### config.mk
export PLATFORM = ihp-sg13g2
export DESIGN_NAME = operand_fetch_flat
export DESIGN_NICKNAME = d
export VERILOG_FILES = /design/src/rtl/operand_fetch_pkg.sv /design/src/rtl/operand_fetch_if.sv /design/src/rtl/operand_fwd_mux.sv /design/src/rtl/operand_fetch.sv /design/src/flat_wrapper.sv
export SDC_FILE = /design/constraint.sdc
export NUM_CORES = 1
export LEC_CHECK = 0
export BUFFER_PORTS_ARGS = -buffer_cell sg13g2_buf_4
export CAP_MARGIN = 10
export CORE_ASPECT_RATIO = 1.25
export CORE_MARGIN = 20
export CORE_UTILIZATION = 47
export CTS_BUF_LIST = sg13g2_buf_16
export DETAILED_ROUTE_END_ITERATION = 10
export PLACE_DENSITY = 0.82
export SYNTH_ARGS = -nofsm -noshare
export SYNTH_HDL_FRONTEND = slang
export SYNTH_SLANG_ARGS = --single-unit
export TNS_END_PERCENT = 10
### constraint.sdc
create_clock -name clk -period 0.96 [get_ports clk]
set_input_delay 0.096 -clock clk [delete_from_list [all_inputs] [get_ports clk]]
set_output_delay 0.096 -clock clk [all_outputs]
set_load 0.1 [all_outputs]
### src/rtl/operand_fetch_pkg.sv
// Shared types and default widths for the operand-fetch stage.
// Forwarding is compiled in only when OPERAND_FETCH_BYPASS_EN is defined.
package operand_fetch_pkg;

  localparam int DATA_WIDTH_DEF    = 64;
  localparam int LOG2_NUM_REGS_DEF = 5;
  localparam int NUM_REGS_DEF      = 32;
  localparam int TAG_WIDTH_DEF     = 8;

  typedef enum logic [1:0] {
    IDLE  = 2'd0,
    READ  = 2'd1,
    VALID = 2'd2
  } state_e;

  typedef enum logic [1:0] {
    SRC_RF      = 2'd0,
    SRC_FWD_ACC = 2'd1,
    SRC_FWD_RD  = 2'd2
  } src_e;

endpackage

### src/rtl/operand_fetch_if.sv
// Bundles the upstream, register-file, writeback-snoop and execute-side signals.
// The slave modport is the operand_fetch view; master is the environment view.
interface operand_fetch_if
  import operand_fetch_pkg::*;
#(
  parameter int DATA_WIDTH    = DATA_WIDTH_DEF,
  parameter int LOG2_NUM_REGS = LOG2_NUM_REGS_DEF,
  parameter int TAG_WIDTH     = TAG_WIDTH_DEF
) ();

  logic                     in_valid;
  logic                     in_ready;
  logic [LOG2_NUM_REGS-1:0] in_rs0;
  logic [LOG2_NUM_REGS-1:0] in_rs1;
  logic                     in_use_rs0;
  logic                     in_use_rs1;
  logic [TAG_WIDTH-1:0]     in_tag;

  logic [1:0]               rf_read_en;
  logic [LOG2_NUM_REGS-1:0] rf_raddr_0;
  logic [LOG2_NUM_REGS-1:0] rf_raddr_1;
  logic [DATA_WIDTH-1:0]    rf_rdata_0;
  logic [DATA_WIDTH-1:0]    rf_rdata_1;

  logic                     wb_en;
  logic [LOG2_NUM_REGS-1:0] wb_addr;
  logic [DATA_WIDTH-1:0]    wb_data;

  logic                     out_valid;
  logic                     out_ready;
  logic [DATA_WIDTH-1:0]    out_op0;
  logic [DATA_WIDTH-1:0]    out_op1;
  logic [TAG_WIDTH-1:0]     out_tag;

  modport slave (
    input  in_valid, in_rs0, in_rs1, in_use_rs0, in_use_rs1, in_tag,
    output in_ready,
    output rf_read_en, rf_raddr_0, rf_raddr_1,
    input  rf_rdata_0, rf_rdata_1,
    input  wb_en, wb_addr, wb_data,
    output out_valid, out_op0, out_op1, out_tag,
    input  out_ready
  );

  modport master (
    output in_valid, in_rs0, in_rs1, in_use_rs0, in_use_rs1, in_tag,
    input  in_ready,
    input  rf_read_en, rf_raddr_0, rf_raddr_1,
    output rf_rdata_0, rf_rdata_1,
    output wb_en, wb_addr, wb_data,
    input  out_valid, out_op0, out_op1, out_tag,
    output out_ready
  );

endinterface

### src/rtl/operand_fwd_mux.sv
// Per-operand source select: READ-cycle writeback, else accept-cycle writeback, else RF data.
// With OPERAND_FETCH_BYPASS_EN undefined the writeback inputs are ignored.
module operand_fwd_mux
  import operand_fetch_pkg::*;
#(
  parameter int DATA_WIDTH    = DATA_WIDTH_DEF,
  parameter int LOG2_NUM_REGS = LOG2_NUM_REGS_DEF
) (
  input  logic                     clk,
  input  logic                     reset,
  input  logic                     accept_i,
  input  logic [LOG2_NUM_REGS-1:0] rs_i,
  input  logic                     use_i,
  input  logic                     read_phase_i,
  input  logic [LOG2_NUM_REGS-1:0] rs_q_i,
  input  logic                     use_q_i,
  input  logic                     wb_en_i,
  input  logic [LOG2_NUM_REGS-1:0] wb_addr_i,
  input  logic [DATA_WIDTH-1:0]    wb_data_i,
  input  logic [DATA_WIDTH-1:0]    rf_rdata_i,
  output logic [DATA_WIDTH-1:0]    operand_o
);

  src_e                  src;
  logic [DATA_WIDTH-1:0] fwd_acc_data;

`ifdef OPERAND_FETCH_BYPASS_EN
  logic                  acc_hit_q, acc_hit_d;
  logic [DATA_WIDTH-1:0] acc_data_q, acc_data_d;
  logic                  rd_hit;

  // The RF returns the pre-write value for a same-cycle write, so remember it here.
  always_comb begin
    acc_hit_d  = acc_hit_q;
    acc_data_d = acc_data_q;
    if (accept_i) begin
      acc_hit_d  = wb_en_i && (wb_addr_i == rs_i) && use_i;
      acc_data_d = wb_data_i;
    end
  end

  // NOTE: state registers use non-blocking assignments so every flop samples pre-edge values.
  always_ff @(posedge clk) begin
    if (reset) begin
      acc_hit_q  <= 1'b0;
      acc_data_q <= '0;
    end else begin
      acc_hit_q  <= acc_hit_d;
      acc_data_q <= acc_data_d;
    end
  end

  assign rd_hit       = read_phase_i && use_q_i && wb_en_i && (wb_addr_i == rs_q_i);
  assign fwd_acc_data = acc_data_q;

  always_comb begin
    src = SRC_RF;
    if (rd_hit)         src = SRC_FWD_RD;
    else if (acc_hit_q) src = SRC_FWD_ACC;
  end
`else
  logic unused_fwd;
  assign unused_fwd   = ^{clk, reset, accept_i, rs_i, use_i, read_phase_i,
                          rs_q_i, wb_en_i, wb_addr_i};
  assign src          = SRC_RF;
  assign fwd_acc_data = '0;
`endif

  // NOTE: operand_o gets a default first so no path leaves it unassigned (no latch).
  always_comb begin
    operand_o = '0;
    if (use_q_i) begin
      unique case (src)
        SRC_FWD_RD:  operand_o = wb_data_i;
        SRC_FWD_ACC: operand_o = fwd_acc_data;
        default:     operand_o = rf_rdata_i;
      endcase
    end
  end

endmodule

### src/rtl/operand_fetch.sv
// Operand-fetch stage: accepts an instruction, reads the RF, presents operands two cycles later.
// Build option OPERAND_FETCH_BYPASS_EN enables writeback forwarding in both operand muxes.
module operand_fetch
  import operand_fetch_pkg::*;
#(
  parameter int DATA_WIDTH    = DATA_WIDTH_DEF,
  parameter int LOG2_NUM_REGS = LOG2_NUM_REGS_DEF,
  parameter int NUM_REGS      = NUM_REGS_DEF,
  parameter int TAG_WIDTH     = TAG_WIDTH_DEF
) (
  input logic           clk,
  input logic           reset,
  operand_fetch_if.slave bus
);

  state_e                   state_q, state_d;
  logic                     in_ready;
  logic                     accept;
  logic [LOG2_NUM_REGS-1:0] rs0_q, rs1_q;
  logic                     use0_q, use1_q;
  logic [TAG_WIDTH-1:0]     tag_q;
  logic [DATA_WIDTH-1:0]    out_op0_q, out_op1_q;
  logic [TAG_WIDTH-1:0]     out_tag_q;
  logic [DATA_WIDTH-1:0]    op0, op1;
  logic                     read_phase;

  always_comb begin
    state_d  = state_q;
    in_ready = 1'b0;
    unique case (state_q)
      IDLE: begin
        in_ready = 1'b1;
        if (bus.in_valid) state_d = READ;
      end
      READ:  state_d = VALID;
      VALID: begin
        in_ready = bus.out_ready;
        if (bus.out_ready) state_d = bus.in_valid ? READ : IDLE;
      end
      default: state_d = IDLE;
    endcase
    if (reset) in_ready = 1'b0;
  end

  assign accept     = bus.in_valid && in_ready;
  assign read_phase = (state_q == READ);

  assign bus.in_ready   = in_ready;
  assign bus.rf_read_en = accept ? {bus.in_use_rs1, bus.in_use_rs0} : 2'b00;
  assign bus.rf_raddr_0 = bus.in_rs0;
  assign bus.rf_raddr_1 = bus.in_rs1;
  assign bus.out_valid  = (state_q == VALID) && !reset;
  assign bus.out_op0    = out_op0_q;
  assign bus.out_op1    = out_op1_q;
  assign bus.out_tag    = out_tag_q;

  always_ff @(posedge clk) begin
    if (reset) begin
      state_q   <= IDLE;
      rs0_q     <= '0;
      rs1_q     <= '0;
      use0_q    <= 1'b0;
      use1_q    <= 1'b0;
      tag_q     <= '0;
      out_op0_q <= '0;
      out_op1_q <= '0;
      out_tag_q <= '0;
    end else begin
      state_q <= state_d;
      if (accept) begin
        rs0_q  <= bus.in_rs0;
        rs1_q  <= bus.in_rs1;
        use0_q <= bus.in_use_rs0;
        use1_q <= bus.in_use_rs1;
        tag_q  <= bus.in_tag;
      end
      // Outputs only move on the READ->VALID edge, so a stalled VALID holds them.
      if (read_phase) begin
        out_op0_q <= op0;
        out_op1_q <= op1;
        out_tag_q <= tag_q;
      end
    end
  end

  operand_fwd_mux #(.DATA_WIDTH(DATA_WIDTH), .LOG2_NUM_REGS(LOG2_NUM_REGS)) u_mux0 (
    .clk(clk), .reset(reset), .accept_i(accept),
    .rs_i(bus.in_rs0), .use_i(bus.in_use_rs0),
    .read_phase_i(read_phase), .rs_q_i(rs0_q), .use_q_i(use0_q),
    .wb_en_i(bus.wb_en), .wb_addr_i(bus.wb_addr), .wb_data_i(bus.wb_data),
    .rf_rdata_i(bus.rf_rdata_0), .operand_o(op0)
  );

  operand_fwd_mux #(.DATA_WIDTH(DATA_WIDTH), .LOG2_NUM_REGS(LOG2_NUM_REGS)) u_mux1 (
    .clk(clk), .reset(reset), .accept_i(accept),
    .rs_i(bus.in_rs1), .use_i(bus.in_use_rs1),
    .read_phase_i(read_phase), .rs_q_i(rs1_q), .use_q_i(use1_q),
    .wb_en_i(bus.wb_en), .wb_addr_i(bus.wb_addr), .wb_data_i(bus.wb_data),
    .rf_rdata_i(bus.rf_rdata_1), .operand_o(op1)
  );

endmodule

### src/flat_wrapper.sv
// flat-port wrapper written by rule: the top's interface ports become plain ports
module operand_fetch_flat import operand_fetch_pkg::*;
#(
  parameter int DATA_WIDTH    = DATA_WIDTH_DEF,
  parameter int LOG2_NUM_REGS = LOG2_NUM_REGS_DEF,
  parameter int NUM_REGS      = NUM_REGS_DEF,
  parameter int TAG_WIDTH     = TAG_WIDTH_DEF
)
  (clk, reset, bus_in_valid, bus_in_rs0, bus_in_rs1, bus_in_use_rs0, bus_in_use_rs1, bus_in_tag, bus_in_ready, bus_rf_read_en, bus_rf_raddr_0, bus_rf_raddr_1, bus_rf_rdata_0, bus_rf_rdata_1, bus_wb_en, bus_wb_addr, bus_wb_data, bus_out_valid, bus_out_op0, bus_out_op1, bus_out_tag, bus_out_ready);
  operand_fetch_if #(.DATA_WIDTH(DATA_WIDTH), .LOG2_NUM_REGS(LOG2_NUM_REGS), .TAG_WIDTH(TAG_WIDTH)) bus_i ();
  input logic clk;
  input logic reset;
  input wire logic [$bits(bus_i.in_valid)-1:0] bus_in_valid;
  input wire logic [$bits(bus_i.in_rs0)-1:0] bus_in_rs0;
  input wire logic [$bits(bus_i.in_rs1)-1:0] bus_in_rs1;
  input wire logic [$bits(bus_i.in_use_rs0)-1:0] bus_in_use_rs0;
  input wire logic [$bits(bus_i.in_use_rs1)-1:0] bus_in_use_rs1;
  input wire logic [$bits(bus_i.in_tag)-1:0] bus_in_tag;
  output wire logic [$bits(bus_i.in_ready)-1:0] bus_in_ready;
  output wire logic [$bits(bus_i.rf_read_en)-1:0] bus_rf_read_en;
  output wire logic [$bits(bus_i.rf_raddr_0)-1:0] bus_rf_raddr_0;
  output wire logic [$bits(bus_i.rf_raddr_1)-1:0] bus_rf_raddr_1;
  input wire logic [$bits(bus_i.rf_rdata_0)-1:0] bus_rf_rdata_0;
  input wire logic [$bits(bus_i.rf_rdata_1)-1:0] bus_rf_rdata_1;
  input wire logic [$bits(bus_i.wb_en)-1:0] bus_wb_en;
  input wire logic [$bits(bus_i.wb_addr)-1:0] bus_wb_addr;
  input wire logic [$bits(bus_i.wb_data)-1:0] bus_wb_data;
  output wire logic [$bits(bus_i.out_valid)-1:0] bus_out_valid;
  output wire logic [$bits(bus_i.out_op0)-1:0] bus_out_op0;
  output wire logic [$bits(bus_i.out_op1)-1:0] bus_out_op1;
  output wire logic [$bits(bus_i.out_tag)-1:0] bus_out_tag;
  input wire logic [$bits(bus_i.out_ready)-1:0] bus_out_ready;
  assign bus_i.in_valid = bus_in_valid;
  assign bus_i.in_rs0 = bus_in_rs0;
  assign bus_i.in_rs1 = bus_in_rs1;
  assign bus_i.in_use_rs0 = bus_in_use_rs0;
  assign bus_i.in_use_rs1 = bus_in_use_rs1;
  assign bus_i.in_tag = bus_in_tag;
  assign bus_in_ready = bus_i.in_ready;
  assign bus_rf_read_en = bus_i.rf_read_en;
  assign bus_rf_raddr_0 = bus_i.rf_raddr_0;
  assign bus_rf_raddr_1 = bus_i.rf_raddr_1;
  assign bus_i.rf_rdata_0 = bus_rf_rdata_0;
  assign bus_i.rf_rdata_1 = bus_rf_rdata_1;
  assign bus_i.wb_en = bus_wb_en;
  assign bus_i.wb_addr = bus_wb_addr;
  assign bus_i.wb_data = bus_wb_data;
  assign bus_out_valid = bus_i.out_valid;
  assign bus_out_op0 = bus_i.out_op0;
  assign bus_out_op1 = bus_i.out_op1;
  assign bus_out_tag = bus_i.out_tag;
  assign bus_i.out_ready = bus_out_ready;
  operand_fetch #(.DATA_WIDTH(DATA_WIDTH), .LOG2_NUM_REGS(LOG2_NUM_REGS), .NUM_REGS(NUM_REGS), .TAG_WIDTH(TAG_WIDTH)) u_core (.clk(clk), .reset(reset), .bus(bus_i));
endmodule
After elaboration in Yosys (flattened, before gate mapping)
Index checks and enable logic that the tools add are counted.

word-level totals
  bits in registers = 148
  input port bits = 222
  output and inout port bits = 150
  logic and storage cells = 25

operators by class
  eq/ne operators = 4
  mux-type cells = 9
  reduce and logical (&&, ||, !) cells = 5

operators with widths
  cell                                                                    number
  64-bit 2-to-1 mux                                                       2
  2-bit 2-to-1 mux                                                        3
  2-bit one-hot mux with 3 select lines                                   1
  2-bit inequality test (second input constant)                           2
  2-bit by 1-bit equality test with 1-bit output (second input constant)  1
  2-bit equality test (second input constant)                             1
  1-bit logical AND                                                       2
  2-bit logical NOT                                                       1
  1-bit 2-to-1 mux                                                        2
  1-bit one-hot mux with 2 select lines                                   1
  2-bit AND reduction                                                     1
  1-bit logical NOT                                                       1

Logic depth before layout (Yosys ltp)
Gate-level depths: netlist (run 1).

  word-level depth = 5
  depth in mapped cells = 6
  depth with buffers taken out = 4

Hierarchy
From an unflattened synthesis (run 1), not the netlist that was laid out.

unflattened totals
  cell total of the unflattened synthesis = 824
  area total of the unflattened synthesis = 14255.7 µm²

modules (own cells, without submodules)
  module           instances  cells an instance  area an instance (µm²)
  operand_fetch    1          682                12459.5
  operand_fwd_mux  2          71                 898.1

Least setup slack after synthesis (run 1)
No wires, ideal clock.

  kind = register -> output
  from = register u_core.state_q[0]
  to = output port bus_in_ready
  data arrival time = 0.915 ns
  required time = 0.864 ns
  path slack = -0.051 ns
  cell stages (with the launch flop) = 3
  buffers on the path = 0
  cells stage by stage = dfrbpq_1 nor2_2 nor2b_1

between the ends
  cells in the longest elaborated chain, start to end = 3
  elaborated cells on any way between the ends = 4

RTL lines
  item                                                      line                 text
  from (decl)                                               operand_fetch.sv:16  state_e state_q, state_d;
  from (signal assigned)                                    operand_fetch.sv:69  state_q <= state_d;
  2-bit equality test or 2-bit logical NOT (tied branches)  operand_fetch.sv:30  unique case (state_q)
  1-bit one-hot mux with 2 select lines (*)                 operand_fetch.sv:30
  1-bit 2-to-1 mux (*)                                      operand_fetch.sv:42  if (reset) in_ready = 1'b0;
  to (decl)                                                 flat_wrapper.sv:19   output wire logic [$bits(bus_i.in_ready)-1:0] bus_in_ready;

Every way passes the cells marked *; elsewhere a longest branch is shown, timed or not.

Worst setup path in the final report (run 1)
  from = register u_core.state_q[0]
  to = output port bus_rf_read_en[1]

between the ends
  cells in the longest elaborated chain, start to end = 5
  elaborated cells on any way between the ends = 6

RTL lines
  item                                                      line                 text
  2-bit equality test or 2-bit logical NOT (tied branches)  operand_fetch.sv:30
  1-bit one-hot mux with 2 select lines (*)                 operand_fetch.sv:30
  1-bit 2-to-1 mux (*)                                      operand_fetch.sv:42
  1-bit logical AND (*)                                     operand_fetch.sv:45  assign accept = bus.in_valid && in_ready;
  2-bit 2-to-1 mux (*)                                      operand_fetch.sv:49  assign bus.rf_read_en = accept ? {bus.in_use_rs1, bus.in_use_rs0} : 2'b00;
  to (decl)                                                 flat_wrapper.sv:20   output wire logic [$bits(bus_i.rf_read_en)-1:0] bus_rf_read_en;

Marked as above.

==> results.md, run 1 <==
Final layout:
- The post-synthesis to final-layout area growth is 86.03%.
- In the final layout, the multi-input gates occupy between 3000 and 4000 um^2.
- The final net count is 1,535.
- The sequential cells in the finished layout cover a total of 7252 um^2.
- Once layout is done, the placed cells without fillers occupy 22,680 um^2.
- The count of filler cells inserted in the layout is 569.
- The repair_antennas step left the layout with diodes totalling 0.
- In the final layout, the share of cells above drive strength 1 is 32.65%.

CTS:
- The maximum buffer depth of the clock tree is 3.
- The number of H-tree branching levels is 5.
- Clock latency on the worst-skew pair, taken at its later pin, is 290 ps.
- The CTS root buffer is buf_16.
- The clock-pin slew on the worst setup and hold paths is about 20 ps.
- The clock sink count is 148.
- TritonCTS built the clock tree.
- Counting the buffers created by CTS gives 49.

Logic synthesis:
- Multiplexer cells account for 1.488% of the synthesized area.
- The synthesized netlist cell count is ~650.
- Counting distinct cell types in the post-synthesis netlist gives 22.
- By area, the combinational part of the netlist is dominated by compound AO/OA/AOI/OAI gates.
- Sorting the synthesized cells by area gives the leading types as dfrbpq_1 59%, a21o_1 13%, nor3_1 9.4%.
- The warning count from the yosys run is 1.
- The synthesized netlist devotes 0% of its cell area to XOR and XNOR gates.
- The mapped netlist covers 12,190 um^2.
- Summing the sequential cell areas from Yosys gives 59.46% of the chip area.
- Summed over all instances, the cell type with the most area after synthesis is dfrbpq_1.
- After synthesis, the mean cell area works out to 18.73 um^2.
- The share of the synthesized area in compound gates (AO/OA/AOI/OAI) is between 10% and 20%.
- In this run the biggest area consumer among cell types represents roughly three fifths of the synthesized area.
- In this run, synthesis produced a sequential element count of 148.
- The simple-gate share of the synthesized area is 12.44%.

Global routing:
- The global-route track usage on Metal2 is 43.09%.
- The most congested layer reported by global routing is Metal2.
- The largest net degree at the start of global routing is 17.
- The overflow left after global routing is 0.
- The global router's overall resource usage is 15.78%.
- The initial antenna violation count is 0.
- The wire length of the first global-routing pass is 68,490 um.
- The number of global-route vias before repair is 7,693.
- For this run, global-route usage on Metal4 was measured as 2.069%.
- The global routing Metal3 resource utilization is 20.83%.

Drt:
- The number of vias after detailed routing is 8,117.
- The final layout contains routed wiring with a total length of 53,300 um.
- The total iterations of the first detailed-routing run is 5.
- The residual DRC count is 0.
- The via density per instance is ~6.1.
- After the first detailed-routing iteration, the DRC count stood at 940.
- Dividing the detail-routed wire length by the instance count gives 40.29 um.
- The remaining antenna violation count is 0.

Floorplanning:
- The number of placed I/O pins is roughly 370.
- The die outline area is 40,510 um^2.
- The number of placement rows is 46.
- The die span in y is 220.1 um.
- The initial utilization of the core area, before any placement, comes to 48.86%.
- The flow inserted 0 tap cells.
- The core box area is 24,960 um^2.
- The horizontal die dimension is between 150 and 200 um.

Status:
- The flow ran to the end, but the final reports show violations.
- The final reports fail on fanout limit, setup timing.

STA:
- Setup repair after global routing could not meet its margin everywhere.
- The max-fanout violation count is 1.
- Clock skew on the completed layout was measured at 14.05 ps.
- After layout, the worst setup slack is -272.8 ps.
- The setup-violating endpoint count in the final report is 148.
- The achievable clock frequency is 0.8112 GHz.
- The pin slew with the least headroom to its limit is 222.4 ps.
- The minimum clock period after layout is between 1000 and 1500 ps.
- The worst path uses 128.4% of the clock period.
- The count of final max-slew check failures came to 0.
- The final count of hold timing violations is 0.
- The remaining max-slew budget at the tightest pin is 91.13%.

Worst setup path:
- The data arrival time of the critical path is 1140 ps.
- Traced cell by cell, the critical path runs through buf_8, nor2_2, nand3b_1, inv_2, buf_2, and2_1, buf_8.
- The cell family with the largest share of critical-path delay is buffers and inverters.
- By startpoint and endpoint, the worst setup path is classified as register to primary output.
- In this run the worst path has a maximum fanout of 2.
- Together, buffers and inverters on the worst path number 4.
- The origin of the critical flop-to-flop path is u_core.state_q[0].
- The startpoint of the worst setup timing path is u_core.state_q[0].
- At the worst endpoint, the required time is roughly 860 ps.
- For this run, the slowest stage of the critical path takes 200 ps.
- The most used cell along the critical path is buf_8.
- The kind of end point of the critical path is a primary output.
- For this design, the slowest cell found on the critical path is dfrbpq_2.
- The type of element launching the critical path is a register.

Placement:
- The total cell area at the placement stage is 17,620 um^2.
- The HPWL after detailed placement is 25,970 um.
- The count of buffers added on input and output ports is 281.
- The final weighted congestion of routability-driven global placement is 0.6038.

Hold path:
- The class of the tightest hold or removal check is input port to register.
- The start point of the worst hold path is bus_in_tag[7].

Power and ir drop:
- In this run the power density over the cells is 922.7 nW/um^2.
- The proportion of power drawn by the clock network is 50.0%.
- Across the VDD grid, the largest voltage drop is 14,500 uV.
- In this run the static leakage power is 452.4 nW.
- Of the total power, registers draw 41.0%.
- The internal power of the cells totals about 17 mW.
- Combinational logic burns 9.0% of the power.
- Net switching is 19.32% of the power.
- Summed over all nets, the switching power comes to 4.044 mW.
- The overall power consumption is around 21 mW.

Flow run:
- The tool flagged a number of max-cap violations equal to 0.
-- area by class of cell --
type	instances	area share (%)
Timing Repair Buffer	522	34.32
Sequential cell	148	31.97
Multi-Input combinational cell	315	15.78
Clock buffer	49	9.799
Tie cell	148	4.736
Inverter	129	3.104
Clock inverter	12	0.2880
-- power groups by stage --
stage / combinational (mW) / clock (mW) / sequential, mW
3_3_place_gp: 1.24 / 0 / 8.62
6_report: 1.87 / 10.5 / 8.59
5_1_grt: 1.94 / 10.7 / 8.59
2_1_floorplan: 0.467 / 0 / 8.91
3_5_place_dp: 1.26 / 0 / 8.63
4_1_cts: 1.68 / 10.2 / 8.57
-- path summary, 6_finish.rpt --
check | to | slack [ps] | cells after the start
worst min register to register | u_core.bus.out_tag[5] | 290 | 2
worst max-delay path | bus_rf_read_en[1] | -270 | 7
worst max register to register | u_core.state_q[0] | -190 | 11
worst min-delay path | u_core.tag_q[7] | 20 | 2
-- state kept, by name, summed over array words and instances (netlist names) --
name                count
u_core.bus.out_op1     64
u_core.tag_q            8
u_core.bus.out_tag      8
u_core.state_q          2
u_core.bus.out_op0     64
u_core.use0_q           1
u_core.use1_q           1
-- cells in the mapped netlist, drive strengths merged --
| library cell | number |
|---|---|
| inv | 129 |
| a21oi | 11 |
| dfrbpq | 148 |
| and2 | 3 |
| mux2 | 10 |
| nand2 | 18 |
| nand3b | 1 |
| tiehi | 1 |
| nand2b | 2 |
| buf | 58 |
| a21o | 126 |
| nand3 | 2 |
| nor3 | 128 |
| nor2 | 3 |
| nor2b | 11 |
-- cells by family (layout without fill, tap and decap cells) --
family                 count (synthesis)  in the layout
buffers and inverters                187            712
and+or+nand+nor                      168            168
DFF                                  148            148
AOI/OAI and AO/OA                    137            137
muxes                                 10             10
other                                  1            148
-- placed cells by master (no fill, tap or decap), drive strengths merged --
cell type	instances
nor2	3
a21o	126
and2	3
nand2	18
buf	442
dfrbpq	148
mux2	10
nand3	2
dlygate4sd3	129
nor2b	11
inv	141
nand3b	1
nor3	128
a21oi	11
nand2b	2
tiehi	148
-- stage by stage --
stage / worst slack [ps] / cells / hold WS, ps / util [%] / TNS, ps
5_1_grt: -315.4 / 1323 / -3.298 / 90.89 / -19190
6_report: -272.8 / 1323 / 18.19 / 90.89 / -11610
2_1_floorplan: 12.27 / 798 / 212.1 / - / 0
3_3_place_gp: -5.279 / 1113 / 192.4 / 70.61 / -23.86
3_5_place_dp: -43.80 / 1113 / 192.4 / 70.61 / -592.0
4_1_cts: -153.9 / 1324 / 0.07194 / 89.62 / -2742
-- per-layer routing --
| layer | wire, um | vias up |
|---|---|---|
| Metal3 | 20270 | 736 |
| Metal5 | 74 | - |
| Metal1 | - | 3421 |
| Metal4 | 6665 | 16 |
| Metal2 | 26290 | 3944 |
-- timing repair --
item / in CTS / in global routing
hold buffers: 127 / 2
endpoints found under the setup margin: 65 / 147
resized for setup: 40 / 47
cloned: 0 / 0
hold endpoints to repair: 127 / 2
pin swaps: 5 / 3
setup buffers: 23 / 2
(Power assumes the default switching activity.)
==> run 2: changes to the inputs <==
--- a/config.mk
+++ b/config.mk
@@ -5,6 +5,7 @@
 export SDC_FILE = /design/constraint.sdc
 export NUM_CORES = 1
 export LEC_CHECK = 0
+export ABC_AREA = 1
 export BUFFER_PORTS_ARGS = -buffer_cell sg13g2_buf_4
 export CAP_MARGIN = 10
 export CORE_ASPECT_RATIO = 1.25
==> run 2 against run 1 <==
Against the previous run:
- the run still ends with fanout limit, setup timing unresolved
- count of clock-buffer cells in the layout is the same
- synthesized area shrank 3.5%
- combinational power shrank 7%
==> results.md, run 2 <==
Power and ir drop:
- The worst ir drop on vdd is 34,100 uV.
- The analysis attributes to cell leakage a power of about 450 nW.
- The total power density per cell area is between 900 and 1000 nW/um^2.

Final layout:
- The number of antenna repair diodes is 0.
- The count of filler cells inserted in the layout is between 500 and 600.
- The final net count is 1,544.
- The post-synthesis to final-layout area growth is 87.65%.
- Once layout is complete, the cells apart from fillers number 1,332.
- The most frequent standard cell in the layout excluding fill and tap cells is buf_4.
- The share of final-layout standard cells stronger than drive strength 1 is 31.53%.
- Measured on the finished design, the core utilization comes to 90.00%.
- The top cell types in the final layout, fill and taps aside, are 287 x buf_4, 148 x tiehi, 145 x dfrbpq_1, 140 x nand2_1, 135 x o21ai_1.

Global routing:
- In the global route stage, overall resource usage came out at 14.63%.
- The number of global-route vias before repair came to 7,613.
- The first global-routing pass estimated 63,160 um of wire.
- The initial antenna violation count came to 0.
- Entering global routing, the biggest net connects 17 pins.
- The overflow left after global routing is 0.

STA:
- Setup repair after global routing could not meet its margin everywhere.
- The accumulated negative setup slack is -1871 ps.
- The maximum clock skew at final layout is 15.91 ps.
- Setup violations remaining at the end of the flow were counted as 53.
- Across all setup checks in the final design, the least slack found is -94.65 ps.
- The count of final max-slew check failures is 0.
- The worst-case hold slack is 6.221 ps.
- The max-fanout violation count is 1.
- Derived from the worst setup path, the maximum achievable clock frequency is between 0.9 and 1 GHz.
- The final period utilization is 109.9%.
- The final count of hold timing violations is 0.
- At the pin with the least slew margin, the transition time is 209.9 ps.
- The minimum clock period after layout is 1055 ps.
- Headroom to the max-slew limit came out at about nine tenths.

Flow run:
- The max-capacitance violation count is 0.

Placement:
- Including well taps, the total number of placed cells is 1,147.
- The placement-stage worst setup slack is -42.68 ps.
- The HPWL after detailed placement is approximately 26,000 um.
- The final weighted congestion of routability-driven global placement is about 0.57.
- Buffers placed on the I/O ports in this run total 281.

Drt:
- After detailed routing, the number of remaining DRC violations is 0.
- The total wire length is 48,950 um.
- The detailed router's first-iteration violation count is ~980.
- The post-route Metal2 wirelength is ~25,000 um.
- For this block, the via count after detailed routing is 8,264.
- Summed over all nets, wire length on Metal3 after detailed routing comes to 17,410 um.
- The routed design uses 6953 um of Metal4 wire.
- The first detailed-routing pass took 5 iterations.
- The via density per instance is 6.204.
- The count of nets left with antenna violations once routing finished came out at 0.
- Dividing the detail-routed wire length by the instance count gives 36.75 um.

Floorplanning:
- The core box area is 24,540 um^2.
- The floorplan has 46 rows.
- The floorplan step defined a die boundary enclosing 39,380 um^2.
- The starting density of the core is 47.96%.
- From left edge to right edge, the die measures 181.5 um.
- The number of tap cells added at floorplan is 0.
- In this run the vertical extent of the chip is 216.9 um.
- For this design the top-level I/O count stands at around 370.

CTS:
- Clock latency on the worst-skew pair, taken at its later pin, is 290 ps.
- The CTS root buffer is buf_16.
- The clock tree from TritonCTS is built.
- Clock-pin slew was measured on the worst setup and hold paths at 20 ps.
- Buffers inserted during clock tree synthesis total 49.
- CTS built an H-tree with a depth of 5.
- The maximum buffer depth of the clock tree is 3.
- The clock net in this run drives a total of between 100 and 150 sinks.

Hold path:
- The class of the tightest hold or removal check is input port to register.

Logic synthesis:
- Each instance of the synthesized netlist takes up on average between 15 and 20 um^2.
- In the synthesized netlist, the number of instances is 682.
- The synthesized design contains 148 register bits.
- Yosys attributes the largest share of cell area to dfrbpq_1 62%, o21ai_1 10%, nand3_1 9.8%.
- dfrbpq_1 takes more of the synthesized area than any other cell.
- The post-synthesis sequential area ratio is 61.61%.
- The count of cell types in the netlist is 19.
- The warning count from the yosys run is 1.
- The synthesized design devotes to its leading area cell type 61.61% of total area.
- Yosys instantiated no cell more often than dfrbpq_1.
- After synthesis, the most frequently instantiated cells are 148 x dfrbpq_1, 146 x nand2_1, 135 x o21ai_1.
- The top flip-flop cell by instance count after synthesis is dfrbpq_1.
- The cell area after technology mapping is about 12,000 um^2.

Status:
- The checks that failed: fanout limit, setup timing.
- The run finished, with violations left.

Worst setup path:
- The kind of end point of the critical path is a register.
- The critical path is of the register to register type.
- The worst endpoint required time is 1080 ps.
- The data arrival time of the critical path is around 1200 ps.
- The worst setup path is launched from a register.
- The maximum fanout count along the critical path is 7.
==> run 2: cell families (layout without fill, tap and decap cells) <==
logic type             count (synthesis)  in the layout  share of synthesized area, %
buffers and inverters                 87            590                         6.429
and+or+nand+nor                      299            299                         20.57
DFF                                  148            148                         61.61
other                                  1            148                       0.06167
AOI/OAI and AO/OA                    147            147                         11.33
==> run 2: routing by layer <==
metal,global-route usage [%],share of wire [%],vias to the layer above
Metal5,0,0.17,-
Metal4,2.747,14,20
Metal3,17.72,36,683
Metal2,41.23,50,4006
Metal1,-,-,3555
==> run 2: worst paths after layout <==
kind                                        start                     end  slack [ps]  cells past startpoint
worst min register to register    u_core.tag_q[3]   u_core.bus.out_tag[3]         290                      2
worst max register to register  u_core.state_q[1]  u_core.bus.out_op1[50]         -90                      8
worst max-delay path            u_core.state_q[1]  u_core.bus.out_op1[50]         -90                      8
worst min-delay path            bus_rf_rdata_0[7]   u_core.bus.out_op0[7]           6                      3
==> run 2: power by group <==
group	internal (mW)	switching, mW	total (mW)
Clock	7.43	2.94	10.4
Sequential	8.49	0.0409	8.53
Combinational	0.847	0.897	1.74
Total	16.8	3.88	20.6
==> run 2: worst max-delay path: stages (launching register included) <==
cell and delay, ps:
dfrbpq_2 200, inv_4 30, nand2_2 80, inv_4 40, nand2_2 70, buf_8 110, buf_4 100, buf_1 100
o21ai_1 170
==> run 2: through the flow <==
stage	instance area (um^2)	power [mW]
3_3_place_gp	17380	9.770
5_1_grt	22080	20.98
2_1_floorplan	12840	9.259
3_5_place_dp	17420	9.789
6_report	22080	20.65
4_1_cts	21390	20.14
==> run 2: cell type report <==
cell class                      count  area (um^2)  share of cell area [%]
Inverter                           16        99.79                  0.4519
Timing Repair Buffer              513         7562                   34.25
Sequential cell                   148         7256                   32.86
Tie cell                          148         1074                   4.864
Clock buffer                       49         2223                   10.06
Clock inverter                     12        65.32                  0.2958
Multi-Input combinational cell    446         3803                   17.22
==> run 2: timing repair <==
action                     in CTS  in global routing
setup endpoints to repair      44                115
setup buffers                   4                 15
hold endpoints to repair      101                  7
hold buffers                   98                  7
gates resized for setup         9                 61
pin swaps                       5                 13
==> run 3: changes to the inputs <==
--- a/config.mk
+++ b/config.mk
@@ -10,10 +10,10 @@
 export CAP_MARGIN = 10
 export CORE_ASPECT_RATIO = 1.25
 export CORE_MARGIN = 20
-export CORE_UTILIZATION = 47
+export CORE_UTILIZATION = 40
 export CTS_BUF_LIST = sg13g2_buf_16
 export DETAILED_ROUTE_END_ITERATION = 10
-export PLACE_DENSITY = 0.82
+export PLACE_DENSITY = 0.78
 export SYNTH_ARGS = -nofsm -noshare
 export SYNTH_HDL_FRONTEND = slang
 export SYNTH_SLANG_ARGS = --single-unit
==> run 3 against run 2 <==
Against the previous run:
- the flow still finishes with violations (fanout limit, setup timing)
- sequential share of layout area decreased by 0.65 points
- via count decreased by 9.8%
- global-route usage decreased by 2.8 points
- sequential power about the same
- clock power about the same
- largest power group unchanged
==> results.md, run 3 (synthesis results as in run 2) <==
Global routing:
- For this run the aggregate overflow at the end of global routing stands at 0.
- The initial antenna violation count is 0.
- The number of global-route vias before repair is 7,420.
- The largest net degree at the start of global routing is 17.
- The global router's overall resource usage is 11.80%.
- The first global-routing pass estimated 58,800 um of wire.

Power and ir drop:
- Of the total power, the share spent switching nets is approximately 18%.
- The worst-case IR drop observed on VDD is 21,450 uV.
- The net switching power figure is 3.606 mW.
- The part of the total power dissipated in sequential elements is 41.7%.
- The total power density per cell area is 907.4 nW/um^2.
- The static power due to leakage is 679.9 nW.
- The internal power contribution is 16.83 mW.
- The proportion of power drawn by the clock network is 49.6%.
- The share of total power in combinational logic is just under 9%.

Floorplanning:
- The flow inserted 0 tap cells.
- In this run the horizontal extent of the chip is slightly below 200 um.
- The die outline area is 44,830 um^2.
- The die span in y is 231.8 um.
- The initialized floorplan defines 50 standard-cell rows.
- The starting density of the core is 40.66%.
- The number of placed I/O pins is about 370.
- The core region is 28,940 um^2.

STA:
- Summed over all failing endpoints, the final setup total negative slack is -2306 ps.
- The count of final max-slew check failures is 0.
- The max-fanout violation count is 1.
- The maximum clock skew at final layout is 8.667 ps.
- The worst setup slack after layout is -169.7 ps.
- Dividing the final minimum period by the clock period gives 117.7%.
- Headroom to the max-slew limit came out at 92.39%.
- Derived from the worst setup path, the maximum achievable clock frequency is 0.8852 GHz.
- The setup-violating endpoint count in the final report is 48.
- The routed design could run at a clock period as short as 1130 ps.
- The final count of hold timing violations is 0.
- At the pin with the least slew margin, the transition time is between 150 and 200 ps.
- Setup repair after global routing could not meet its margin everywhere.

Final layout:
- The final cell utilization of the core is 77.82%.
- At the end of the flow, the number of nets in the layout was 1,567.
- The area growth from synthesis to layout is 91.37%.
- The library cells used most frequently in the layout, excluding fill and tap cells, are 288 x buf_4, 148 x tiehi, 147 x dfrbpq_1, 138 x nand2_1, 135 x o21ai_1.
- The share of final-layout standard cells stronger than drive strength 1 is 32.25%.
- The library cell used most frequently in the layout, excluding fill and tap cells, is buf_4.
- The number of antenna repair diodes is 0.
- After filler insertion, the fill cell instance count of the layout stands at a little over 1k.

Placement:
- The number of buffer cells added on primary ports is 281.
- The HPWL after detailed placement is 26,610 um.
- The final weighted congestion of routability-driven global placement is about 0.53.

Drt:
- After detailed routing, the average wire length per cell comes to approximately 30 um.
- For this block, the routed nets add up to 41,210 um of wire.
- After detailed routing, the Metal4 layer carries approximately 3300 um of wire.
- The detailed router's first-iteration violation count is roughly 540.
- Detailed routing placed a total of ~14,000 um of wire on Metal3.
- Across all layers, the routed design uses 7,454 vias.
- After detailed routing, the number of remaining DRC violations is 0.
- The total iterations of the first detailed-routing run is 4.
- The remaining antenna violation count is 0.
- The via density per instance is 5.501.
- The post-route Metal2 wirelength is around 24,000 um.

CTS:
- The clock sink count is about 150.
- The clock-pin slew on the worst setup and hold paths is ~20 ps.
- The clock tree from TritonCTS is built.
- In this run the deepest clock path goes through 3 buffers.
- The number of clock buffers added by TritonCTS is 49.
- The clock network latency to the later pin of the worst-skew pair is 290 ps.
- The tree is rooted in a buf_16.
- The H-tree generated during clock tree synthesis spans 5 levels.

Worst setup path:
- The type of element launching the critical path is a register.
- The data arrival time of the critical path is 1030 ps.
- The critical path is of the register to primary output type.
- Along the worst path, the maximum fanout reaches 4.
- The reg-to-reg critical path endpoint is u_core.tag_q[5].
- The origin of the critical flop-to-flop path is u_core.state_q[0].
- The worst register-to-register path has a depth of 9.
- For the worst setup path, the data required time is between 800 and 900 ps.
- The kind of end point of the critical path is a primary output.
- Across all register-to-register paths, the minimum setup slack is -160 ps.

Hold path:
- The worst hold path passes through 3 cells.
- The hold path endpoint is u_core.bus.out_op1[55].
- In this run the most critical hold path is launched from bus_rf_rdata_1[55].
- The tightest min-delay check is of the input port to register type.

Flow run:
- The tool flagged a number of max-cap violations equal to 0.

Status:
- The checks that failed: fanout limit, setup timing.
- The flow ran to the end, but the final reports show violations.
run 3: per-stage QoR:
stage          hold slack, ps  total power, mW  std cells  setup WS (ps)  cell area [um^2]
3_3_place_gp            192.4            9.813       1156          3.474             17640
2_1_floorplan           212.2            9.259        829          124.7             12840
6_report                10.55            20.43       1355         -169.7             22520
3_5_place_dp            192.4            9.837       1157         -138.7             17650
5_1_grt                 2.321            20.86       1355         -218.7             22520
4_1_cts                0.2723            20.23       1342         -97.05             22000
run 3: worst max path at each step:
stage | end | depth (start not counted) | from | slack [ps]
finish | bus_rf_read_en[1] | 4 | u_core.state_q[0] | -170
global route | bus_rf_read_en[1] | 4 | u_core.state_q[0] | -220
CTS | bus_rf_read_en[0] | 4 | u_core.state_q[0] | -100
detailed placement | u_core.bus.out_op0[7] | 9 | u_core.state_q[1] | -140
global placement | u_core.bus.out_op1[34] | 7 | u_core.state_q[1] | 3
floorplan | bus_rf_read_en[0] | 3 | u_core.state_q[0] | 120
run 3: worst max-delay path: stages (launching register included):
cell	delay, ps
dfrbpq_2	180
nor2_2	130
nand4_1	210
inv_1	110
buf_8	130
run 3: metal layers:
layer / share of wire, % / GRT usage (%) / vias to the layer above
Metal5: 0 / 0 / -
Metal2: 58 / 32.91 / 3519
Metal1: - / - / 3612
Metal3: 34 / 14.17 / 323
Metal4: 8.1 / 2.220 / 0
run 3: final cells by class:
class | instances | area, um^2 | share of cell area (%)
Clock buffer | 49 | 2223 | 9.869
Inverter | 16 | 96.16 | 0.4270
Timing Repair Buffer | 536 | 7974 | 35.41
Tie cell | 148 | 1074 | 4.770
Clock inverter | 12 | 65.32 | 0.2900
Multi-Input combinational cell | 446 | 3836 | 17.03
Sequential cell | 148 | 7252 | 32.20
run 3: repair_timing:
item                                    CTS  global route
hold buffers                            120             3
endpoints found under the hold margin   122             3
endpoints found under the setup margin   40            79
pin swaps                                 3             9
resized for setup                        13            56
setup buffers                             4            10
run 3: power by group through the flow:
stage | Clock [mW] | Sequential, mW | Combinational [mW]
after global placement | 0 | 8.58 | 1.23
after floorplan | 0 | 8.79 | 0.472
after detailed placement | 0 | 8.58 | 1.25
after CTS | 10.1 | 8.53 | 1.61
final | 10.1 | 8.53 | 1.78
after global routing | 10.5 | 8.53 | 1.88
